## src/rtl/k16_mem_arbiter_pkg.sv

```systemverilog
// Shared definitions for the K16 main-RAM arbiter: FSM state encoding and
// the helper used to size its saturating counters.
package k16_mem_arbiter_pkg;

    typedef enum logic [1:0] {
        ST_CPU    = 2'd0,
        ST_VID    = 2'd1,
        ST_RESUME = 2'd2,
        ST_GUARD  = 2'd3
    } arb_state_t;

    // Bits needed to hold 0..max_value inclusive, never less than one.
    function automatic int cnt_width(input int max_value);
        return (max_value < 1) ? 1 : $clog2(max_value + 1);
    endfunction

endpackage

```

## src/rtl/k16_mem_arbiter.sv

```systemverilog
// Arbitrates the single-port main RAM between the K16 CPU and the video line
// fetcher. Video wins but is limited to bounded bursts; the CPU is stalled via hold.
module k16_mem_arbiter
    import k16_mem_arbiter_pkg::*;
#(
    parameter int ADDR_W        = 16,
    parameter int DATA_W        = 16,
    parameter int MAX_VID_BURST = 8,
    parameter int CPU_GUARANTEE = 2
) (
    input  logic              clk,
    input  logic              reset,
    input  logic [ADDR_W-1:0] cpu_address,
    input  logic [DATA_W-1:0] cpu_data_out,
    input  logic              cpu_write,
    output logic              cpu_hold,
    output logic [DATA_W-1:0] cpu_data_in,
    input  logic              vid_req,
    input  logic              vid_last,
    input  logic [ADDR_W-1:0] vid_address,
    output logic              vid_ack,
    output logic              vid_valid,
    output logic [DATA_W-1:0] vid_data,
    output logic [ADDR_W-1:0] mem_address,
    output logic [DATA_W-1:0] mem_data_out,
    output logic              mem_write,
    input  logic [DATA_W-1:0] mem_data_in
);

    localparam int BURST_W = cnt_width(MAX_VID_BURST);
    localparam int GUARD_W = cnt_width(CPU_GUARANTEE);

    localparam logic [BURST_W-1:0] BURST_LAST = BURST_W'(MAX_VID_BURST - 1);
    localparam logic [BURST_W-1:0] BURST_SAT  = BURST_W'(MAX_VID_BURST);
    localparam logic [GUARD_W-1:0] GUARD_LAST = GUARD_W'(CPU_GUARANTEE - 1);
    localparam logic [GUARD_W-1:0] GUARD_SAT  = GUARD_W'(CPU_GUARANTEE);

    arb_state_t         state_reg;
    logic [BURST_W-1:0] burst_cnt_reg;
    logic [GUARD_W-1:0] guard_cnt_reg;
    logic               cut_reg;
    logic               cpu_hold_reg;
    logic               vid_valid_reg;

    logic               vid_more;
    logic               vid_continue;

    // Video still has words queued in this burst (not the last, request held).
    assign vid_more     = vid_req && !vid_last;
    assign vid_continue = vid_more && (burst_cnt_reg < BURST_LAST);

    // Read data is broadcast; the hold/valid qualifiers tell each side whose it is.
    assign cpu_data_in  = mem_data_in;
    assign vid_data     = mem_data_in;
    assign mem_data_out = cpu_data_out;
    assign cpu_hold     = cpu_hold_reg;
    assign vid_valid    = vid_valid_reg;

    always_comb begin
        mem_address = cpu_address;
        mem_write   = 1'b0;
        vid_ack     = 1'b0;
        unique case (state_reg)
            ST_CPU, ST_GUARD: mem_write = cpu_write;
            ST_VID: begin
                mem_address = vid_address;
                vid_ack     = vid_req;
            end
            default: ;
        endcase
    end

    always_ff @(posedge clk or negedge reset) begin
        if (!reset) begin
            state_reg     <= ST_CPU;
            burst_cnt_reg <= '0;
            guard_cnt_reg <= '0;
            cut_reg       <= 1'b0;
            cpu_hold_reg  <= 1'b0;
            vid_valid_reg <= 1'b0;
        end else begin
            vid_valid_reg <= vid_ack;
            unique case (state_reg)
                ST_CPU: begin
                    if (vid_req) begin
                        state_reg     <= ST_VID;
                        burst_cnt_reg <= '0;
                        cpu_hold_reg  <= 1'b1;
                    end else begin
                        cpu_hold_reg  <= 1'b0;
                    end
                end
                ST_VID: begin
                    cpu_hold_reg <= 1'b1;
                    if (vid_continue) begin
                        burst_cnt_reg <= (burst_cnt_reg == BURST_SAT) ? burst_cnt_reg
                                                                      : burst_cnt_reg + 1'b1;
                    end else begin
                        // Only a burst stopped by the length limit earns the CPU a guard window.
                        state_reg <= ST_RESUME;
                        cut_reg   <= vid_more;
                    end
                end
                ST_RESUME: begin
                    cpu_hold_reg <= 1'b0;
                    if (cut_reg) begin
                        state_reg     <= ST_GUARD;
                        guard_cnt_reg <= '0;
                    end else begin
                        state_reg     <= ST_CPU;
                    end
                end
                default: begin
                    cpu_hold_reg  <= 1'b0;
                    guard_cnt_reg <= (guard_cnt_reg == GUARD_SAT) ? guard_cnt_reg
                                                                  : guard_cnt_reg + 1'b1;
                    if (guard_cnt_reg == GUARD_LAST) begin
                        state_reg <= ST_CPU;
                    end
                end
            endcase
        end
    end

endmodule
```

## config.mk

```make
export PLATFORM = ihp-sg13g2
export DESIGN_NAME = k16_mem_arbiter
export DESIGN_NICKNAME = d
export VERILOG_FILES = /design/src/rtl/k16_mem_arbiter_pkg.sv /design/src/rtl/k16_mem_arbiter.sv
export SDC_FILE = /design/constraint.sdc
export NUM_CORES = 1
export LEC_CHECK = 0
export BUFFER_PORTS_ARGS = -buffer_cell sg13g2_buf_4
export CAP_MARGIN = 40
export CORE_MARGIN = 20
export CORE_UTILIZATION = 37
export DETAILED_ROUTE_END_ITERATION = 10
export GPL_TIMING_DRIVEN = 0
export PLACE_DENSITY = 0.93
export SYNTH_ARGS = -nofsm -noshare
export SYNTH_HDL_FRONTEND = slang
export SYNTH_SLANG_ARGS = --single-unit
```

## constraint.sdc

```tcl
create_clock -name clk -period 2.1 [get_ports clk]
set_input_delay 0.42 -clock clk [delete_from_list [all_inputs] [get_ports clk]]
set_output_delay 0.42 -clock clk [all_outputs]
set_load 0.02 [all_outputs]
```

-- Word-level counts from Yosys, hierarchy flattened
Cells that the tools add are included.
- ROM bits: 0
- output and inout port bits: 68
- memory bits (writable): 0
- bits of input ports: 69
- memories kept: 0
- latch bits: 0
- bits in registers: 11
- mux-type cells: 17
- shifts and indexed selects: 0
- multipliers: 0
- order comparisons: 1
- reduce and logical (&&, ||, !) cells: 12
- equality and inequality tests: 12
- add/subtract/negate cells: 2
- bitwise gates (word level): 2
- div/mod/pow operators: 0
- operator list (cell ; number):
    two-way mux 16 bit ; 1
    two-way mux 2 bit ; 6
    two-way mux 4 bit ; 3
    inequality test 2 bit, second input constant ; 5
    one-hot mux 4 bit (2 select lines) ; 1
    == test 2 bit, second input constant ; 3
    one-hot mux 2 bit (3 select lines) ; 1
    AND reduction 3 bit ; 2
    adder 4 x 1 -> 4 bit, second input constant ; 1
    == test 2 x 1 -> 1 bit, second input constant ; 2
    == test 4 bit, second input constant ; 1
    < comparator 4 x 3 -> 1 bit, second input constant ; 1
    one-hot mux 2 bit (2 select lines) ; 1
    AND reduction 4 bit ; 1
    nonzero test 4 bit ; 1
    OR reduction 2 bit ; 2
    two-way mux 1 bit ; 3
    adder 2 x 1 -> 2 bit, second input constant ; 1
    logical AND 1 bit ; 2
    zero test 2 bit ; 1
    inequality test 2 x 1 -> 1 bit, second input constant ; 1
    inverter 1 bit ; 2
    one-hot mux 1 bit (2 select lines) ; 1
    AND reduction 2 bit ; 1
    other kinds (2) ; 2

-- Logic depth before layout (Yosys ltp)
Gate-level depths: netlist (run 1).
- depth after elaboration: 5
- mapped depth: 4
- mapped depth without buffers: 3

-- Worst setup path before layout (run 1)
OpenSTA, ideal clock, no wires.
- kind: register to output
- from: register state_reg[1]
- to: output port mem_address[10]
- data arrival time: 696 ps
- required time: 1680 ps
- stages on the path, launching flop included: 5
- slack: 984 ps
- path buffers: 2
- cells stage by stage: dfrbpq_1 nand2b_2 buf_8 buf_16 mux2_1
- longest elaborated chain between the ends: 2
- ends and longest elaborated chain (item ; RTL line ; source):
    start: declaration ; k16_mem_arbiter.sv:38 ; arb_state_t state_reg;
    start signal: assignment ; k16_mem_arbiter.sv:75 ; state_reg <= ST_CPU;
    start signal: assignment ; k16_mem_arbiter.sv:86 ; state_reg <= ST_VID;
    start signal: assignment ; k16_mem_arbiter.sv:100 ; state_reg <= ST_RESUME;
    == test 2 x 1 -> 1 bit ; k16_mem_arbiter.sv:63 ; unique case (state_reg)
    two-way mux 16 bit ; k16_mem_arbiter.sv:63 ;
    end: declaration ; k16_mem_arbiter.sv:24 ; output logic [ADDR_W-1:0] mem_address,
No other way between the ends.

-- Worst setup path in the final report (run 1)
Ends and elaborated chain as after synthesis.

==> results.yml, run 1 <==
global_route:
  grt_pass1_wl_um: 9432
  grt_overflow: 0
  antenna_found_initial: 0
  grt_max_degree: 9
  grt_pass1_vias: 1066
  grt_use_total: 0.07958
synth:
  yosysWarnings: 1
  synth_area_leaders: "dfrbpq_1, buf_1, mux2_2"
  yosysTopAreaCell: "dfrbpq_1"
  avgSynthCellArea_sq_um: 13.76
  netlist.area_leader.share: 0.3183
  synthDistinctLibCells: 24
  synth_nets: 192
  synth-seq-cells: 11
  ys_seq_area_frac: 0.3183
  ys.flop_type: "dfrbpq_1"
  netlist_area_sq_um: 1693
  syn_inst: 123
power_and_ir_drop:
  leakage_uw: 0.1029
  vdd_drop_max_uv: 3600
  power.density_nw_per_um2: 372.2
floorplanning:
  die_w_um: 107.6
  coreArea_sq_um: 4318
  die-area_sq_um: 11590
  nWellTaps: 0
  row_count: 17
  die_y_um: 107.6
  start_util: 0.3920
  io_pins: 137
sta:
  rsz0062_at_grt: "false"
  drv_fanout: 0
  timing_hold_violations_final: 0
  period_minus_slack_ns: 1.951
  slew_headroom: 0.8949
  tightest_slew_ns: 0.2635
  slew_violations: 0
  setup_viol: 0
  max_freq_ghz: 0.5126
  timing.setup.tns_ns: 0
  fin_crit_sh: 0.9289
  clock_skew_ns: 0.006555
route:
  wirelength_um: 7301
  wire_per_inst_um: 31.20
  drt-initial-drc-count: 27
  num_vias: 1128
  dr.pass1.iters: 4
  via_per_inst: 4.821
  drc: 0
  drtAntennaViolNets: 0
finish:
  layout.nets: 304
  syn_to_final_growth_pct: 92.39
  drive_above_1_share: 0.5128
  n_fill_cell: 200
  layoutNonFillerInstCount: 234
  postLayoutCoreUtil: 0.7542
  antenna_cells: 0
  largest_reg_flops: 4
clock_network:
  cts_buffers: 3
  cts_tree: "done"
  cts.sinks: 11
  cts_buffer_depth: 2
  clk_pin_slew_ns: 0.07
  ctsResizeCount: 0
  post-cts-setup-buffer-count: 0
  cts_max_level: 1
  clk_latency_ns: 0.17
  ctsHoldBuffers: 0
  clockRootBuffer: "buf_2"
placed_design:
  port_buffers: 104
  dp_hpwl_um: 6715
  place.gp.congestion: 0.4738
  place_inst: 230
worst_hold_path:
  hp-class: "flip-flop to flip-flop"
setup_path:
  cp-end-kind: "primary output"
  worst_setup_path_start_kind: "flip-flop"
  worst_ep_required_time_ns: 1.68
  arrival_ns: 1.53
  crit_fanout: 8
  crit_type: "flip-flop to primary output"
flow_run:
  drv_cap: 0
outcome:
  status: "finished, final reports clean"
[cell usage in the layout (no fill, tap or decap)]
cell type and n:
nand4_1 1, nand2b_1 2, nor2b_2 1, buf_2 3, nand3_1 5, and2_1 2
and4_1 1, dfrbpq_1 11, o21ai_1 5, mux2_2 9, nor2_1 4, nand3b_1 2
buf_1 51, a221oi_1 2, or2_1 1, nand2_1 4, buf_4 104, mux2_1 7
buf_8 1, inv_1 6, nand2b_2 1, nor2b_1 4, a21oi_1 3, buf_16 1
a21o_1 1, and3_1 2
[cell usage after synthesis, types with 2 or more instances]
cell / n
o21ai_1: 5
nand2_1: 4
nor2_1: 4
a21oi_1: 3
and2_1: 2
nor2b_1: 4
buf_1: 48
mux2_1: 7
nand3_1: 5
nand2b_1: 2
inv_1: 5
and3_1: 2
mux2_2: 9
a221oi_1: 2
dfrbpq_1: 11
nand3b_1: 2
[layer usage]
layer,GRT usage,routed length (um),share of wire
Metal2,0.2052,3928,0.54
Metal3,0.1214,3216,0.44
Metal4,0.002586,157,0.022
Metal5,0,0,0
[worst paths after layout]
kind,start,end,slack (ns),cells after the start
min in group asynchronous,reset,state_reg[1],0.43,1
setup / recovery,state_reg[1],mem_address[10],0.15,7
hold / removal,burst_cnt_reg[2],burst_cnt_reg[2],0.31,2
max in group asynchronous,reset,cut_reg,1.37,2
hold reg to reg,burst_cnt_reg[2],burst_cnt_reg[2],0.31,2
setup reg to reg,state_reg[1],state_reg[1],0.84,6
[layout make-up]
type                    instances  area (sq um)  area share
clock inverters                 1         5.443    0.001671
multi-input cells              57         709.4      0.2178
inverters                       5         27.22    0.008357
repair buffers                107          1531      0.4702
flip-flops and latches         11         538.9      0.1655
plain buffers                  50         417.3      0.1281
clock buffers                   3         27.22    0.008357
[report_power, final]
part | total [uW] | switching [uW] | internal (uW)
clock | 74.6 | 44.6 | 30.0
sequential | 419 | 42.2 | 377
combinational | 718 | 306 | 412
[per-stage QoR]
step | total power (uW) | hold slack [ns] | area, sq um | setup slack, ns
after CTS | 1220 | 0.3124 | 3257 | 0.1304
after global placement | 1122 | 0.2927 | 3202 | 0.8815
final | 1212 | 0.3112 | 3257 | 0.1493
after global routing | 1273 | 0.3360 | 3257 | 0.05845
after floorplan | 835.1 | 0.2769 | 1693 | 0.9838
after detailed placement | 1143 | 0.2942 | 3224 | 0.3422
[critical path, stage by stage, from the launching register on]
cell,delay [ns]
dfrbpq_1,0.27
nand2b_2,0.13
buf_8,0.08
buf_1,0.23
buf_16,0.14
buf_1,0.19
mux2_1,0.22
buf_4,0.09
[logic make-up (layout without fill, tap and decap cells)]
family	Yosys count	in the layout	share of synthesized area
compound gates	11	11	0.06752
simple gates	30	30	0.1704
buf+inv	55	166	0.2626
mux	16	16	0.1811
flops	11	11	0.3183
No activity file was read; power rests on OpenSTA's default activity.
==> run 2: changes to the inputs <==
CORE_MARGIN = 24   (was 20)
==> results.yml, run 2 (synthesis results as in run 1) <==
setup_path:
  worst_setup_path_start_kind: "flip-flop"
  reg2reg_slack_ns: 0.85
  crit_type: "flip-flop to primary output"
  crit_fanout: 8
  worst_ep_required_time_ns: 1.68
  cp-end-kind: "primary output"
  arrival_ns: 1.50
clock_network:
  cts_tree: "done"
  cts_buffers: 3
  clk_pin_slew_ns: 0.07
  cts_max_level: 1
  cts_buffer_depth: 2
  ctsHoldBuffers: 0
  clockRootBuffer: "buf_2"
  cts.sinks: 11
  clk_latency_ns: 0.16
  post-cts-setup-buffer-count: 0
  ctsResizeCount: 0
finish:
  syn_to_final_growth_pct: 92.39
  layoutNonFillerInstCount: 234
  antenna_cells: 0
  multiInputGateArea_sq_um: 709.4
  seq_area_sq_um: 538.9
  layout.nets: 304
  final_common_cell: "buf_4"
  drive_above_1_share: 0.5128
  mostFrequentLayoutCells: "buf_4, buf_1, dfrbpq_1, mux2_2, mux2_1"
  n_fill_cell: 200
  final_area_sq_um: 3257
  largest_reg_flops: 4
power_and_ir_drop:
  power.density_nw_per_um2: 374.4
  total_power_uw: 1219
  leakage_uw: 0.1026
  vdd_drop_max_uv: 3530
floorplanning:
  row_count: 17
  nWellTaps: 0
  die_y_um: 115.6
  coreArea_sq_um: 4318
  start_util: 0.3920
  io_pins: 137
  die_w_um: 115.6
  die-area_sq_um: 13370
sta:
  timing_hold_violations_final: 0
  period_minus_slack_ns: 1.918
  setup_viol: 0
  finalWorstSetupSlack_ns: 0.1821
  drv_fanout: 0
  clock_skew_ns: 0.004533
  slew_violations: 0
  slew_headroom: 0.8946
  rsz0062_at_grt: "false"
  fin_crit_sh: 0.9133
  max_freq_ghz: 0.5214
  timing.setup.tns_ns: 0
  tightest_slew_ns: 0.2643
route:
  drtAntennaViolNets: 0
  drc: 0
  via_per_inst: 4.906
  num_vias: 1148
  wirelength_um: 7958
  drt-initial-drc-count: 86
  dr.pass1.iters: 4
  wire_per_inst_um: 34.01
global_route:
  grt_max_degree: 9
  grt_overflow: 0
  antenna_found_initial: 0
  grt_pass1_wl_um: 11170
  grt_pass1_vias: 1130
  grt_use_total: 0.07912
placed_design:
  place_ws_ns: 0.3482
  place_inst: 230
  port_buffers: 104
  placed_cell_area_sq_um: 3224
  dp_hpwl_um: 7491
  place.gp.congestion: 0.6359
flow_run:
  drv_cap: 0
outcome:
  status: "finished, final reports clean"
worst_hold_path:
  hp-class: "flip-flop to flip-flop"
[run 2: cell counts in the layout (fill, tap and decap cells not counted)]
Identical to the previous run, type by type.
[run 2: critical path: stages (launching register included)]
cell      delay (ns)
dfrbpq_1        0.27
nand2b_2        0.13
buf_8           0.08
buf_1           0.23
buf_16          0.14
buf_1           0.18
mux2_1          0.21
buf_4           0.09
[run 2: metrics by stage]
step | hold slack [ns] | util
2_1_floorplan | 0.2769 | -
5_1_grt | 0.3377 | 0.7542
6_report | 0.3135 | 0.7542
3_3_place_gp | 0.2914 | 0.7416
3_5_place_dp | 0.2964 | 0.7466
4_1_cts | 0.3162 | 0.7542
[run 2: layout make-up]
cell class              count  share of cell area
plain buffers              50              0.1281
clock buffers               3            0.008357
clock inverters             1            0.001671
inverters                   5            0.008357
multi-input cells          57              0.2178
flip-flops and latches     11              0.1655
repair buffers            107              0.4702
[run 2: per-layer routing]
metal   up-vias  GRT usage  routed length (um)
Metal5        -          0                   0
Metal4        0          0                  59
Metal3       18     0.1248                3545
Metal2      540     0.2005                4352
Metal1      590          -                   -
[run 2: final timing paths]
kind | cells past startpoint | to | startpoint
hold reg to reg | 1 | burst_cnt_reg[3] | burst_cnt_reg[3]
setup / recovery | 7 | mem_address[11] | state_reg[1]
hold / removal | 1 | burst_cnt_reg[3] | burst_cnt_reg[3]
min in group asynchronous | 1 | state_reg[1] | reset
max in group asynchronous | 2 | cut_reg | reset
setup reg to reg | 6 | state_reg[1] | state_reg[1]
[run 2: report_power, final]
group	total (uW)	internal (uW)	switching (uW)
registers	423	377	45.6
logic	724	412	311
clock network	73.1	30.0	43.1
total	1220	819	400
==> run 3: changes to the inputs <==
SETUP_SLACK_MARGIN = 0.5   (was not set)
==> results.yml, run 3 (synthesis results as in run 1) <==
finish:
  antenna_cells: 0
  drive_above_1_share: 0.5232
  syn_to_final_growth_pct: 95.28
  largest_reg_flops: 4
  layout.nets: 307
  final_common_cell: "buf_4"
  n_fill_cell: 194
  mostFrequentLayoutCells: "buf_4, buf_1, mux2_2, dfrbpq_1, mux2_1"
setup_path:
  crit_family: "buffers and inverters"
  crit_type: "flip-flop to primary output"
  crit_fanout: 8
  arrival_ns: 1.05
  r2r_cells: 6
  critPathSlowestCell: "dfrbpq_2"
  worst_setup_path_start_kind: "flip-flop"
  critPathMaxStageDelay_ns: 0.20
  crit_cells: 7
  crit_chain: "nand2b_2 > buf_8 > buf_8 > buf_16 > buf_4 > mux2_1 > buf_4"
  cp-end-kind: "primary output"
  crit_buf_inv: 5
  worst_ep_required_time_ns: 1.68
sta:
  clock_skew_ns: 0.005454
  timing.setup.tns_ns: 0
  timing_hold_violations_final: 0
  period_minus_slack_ns: 1.474
  drv_fanout: 0
  max_freq_ghz: 0.6782
  rsz0062_at_grt: "false"
  tightest_slew_ns: 0.2526
  finalWorstSetupSlack_ns: 0.6256
  setup_viol: 0
  slew_violations: 0
  slew_headroom: 0.8993
  fin_crit_sh: 0.7021
route:
  drc: 0
  drtAntennaViolNets: 0
  wire_per_inst_um: 33.52
  via_per_inst: 4.814
  num_vias: 1141
  drt-initial-drc-count: 129
  wirelength_um: 7944
  dr.pass1.iters: 4
flow_run:
  drv_cap: 0
global_route:
  grt_pass1_wl_um: 11180
  antenna_found_initial: 0
  grt_overflow: 0
  grt_max_degree: 9
  grt_use_total: 0.07927
  grt_pass1_vias: 1130
power_and_ir_drop:
  cellInternalPower_uw: 852.1
  clockPowerShare: 0.059
  switching_share: 0.3205
  comb_power_share: 0.614
  seqPwrFrac: 0.327
  leakage_uw: 0.1010
  vdd_drop_max_uv: 4073
  switching_power_uw: 402.0
  power.density_nw_per_um2: 379.4
floorplanning:
  io_pins: 137
  die-area_sq_um: 13370
  die_w_um: 115.6
  nWellTaps: 0
  row_count: 17
  die_y_um: 115.6
  start_util: 0.3920
  coreArea_sq_um: 4318
clock_network:
  clockRootBuffer: "buf_2"
  cts_buffers: 3
  cts_buffer_depth: 2
  cts_max_level: 1
  clk_latency_ns: 0.16
  cts.sinks: 11
  cts_tree: "done"
  clk_pin_slew_ns: 0.07
placed_design:
  port_buffers: 104
  place.gp.congestion: 0.6359
  dp_hpwl_um: 7491
  place_ws_ns: 0.3482
outcome:
  status: "finished, final reports clean"
worst_hold_path:
  hold_depth: 1
  hp-class: "flip-flop to flip-flop"
## run 3: final cells by class
type	count	area, sq um	share of cell area
buffer	50	417.3	0.1262
clock buffer	3	27.22	0.008233
clock inverter	1	5.443	0.001647
inverter	5	27.22	0.008233
multi-input combinational	57	709.4	0.2146
sequential	11	542.5	0.1641
timing repair buffer	110	1577	0.4769
## run 3: worst register-to-register path: stages (launching register included)
cell      delay [ns]
dfrbpq_2        0.20
nand2b_2        0.11
buf_8           0.08
buf_8           0.09
buf_16          0.08
buf_4           0.09
o21ai_1         0.09
## run 3: path summary, 6_finish.rpt
| kind | end | slack (ns) | from |
|---|---|---|---|
| worst min register to register | burst_cnt_reg[3] | 0.31 | burst_cnt_reg[3] |
| worst max register to register | state_reg[1] | 1.24 | state_reg[1] |
| worst max-delay path | mem_address[6] | 0.63 | state_reg[1] |
| min in group asynchronous | state_reg[1] | 0.44 | reset |
| max in group asynchronous | cut_reg | 1.34 | reset |
| worst min-delay path | burst_cnt_reg[3] | 0.31 | burst_cnt_reg[3] |
## run 3: timing repair
item,in CTS,in global routing
setup buffers,1,2
setup endpoints to repair,16,7
resized for setup,5,2
hold buffers,0,0
## run 3: through the flow
step | utilization | total power, uW | instance area [sq um] | std cells | hold WS [ns]
after floorplan | - | 835.1 | 1693 | 123 | 0.2769
after global placement | 0.7416 | 1128 | 3202 | 227 | 0.2914
after detailed placement | 0.7466 | 1150 | 3224 | 230 | 0.2964
after CTS | 0.7588 | 1239 | 3277 | 235 | 0.3162
after global routing | 0.7655 | 1319 | 3306 | 237 | 0.3377
final | 0.7655 | 1254 | 3306 | 237 | 0.3123
## run 3: power groups by stage
stage	sequential, uW	combinational (uW)	clock, uW
after floorplan	423	412	0
after global placement	424	703	0
after detailed placement	428	723	0
after CTS	418	746	74.5
after global routing	415	820	83.5
final	410	771	73.7
## run 3: layer usage
metal,vias up,track usage,wire [um]
Metal1,597,-,-
Metal4,0,0,78
Metal5,-,0,0
Metal2,520,0.2018,4345
Metal3,24,0.1242,3521
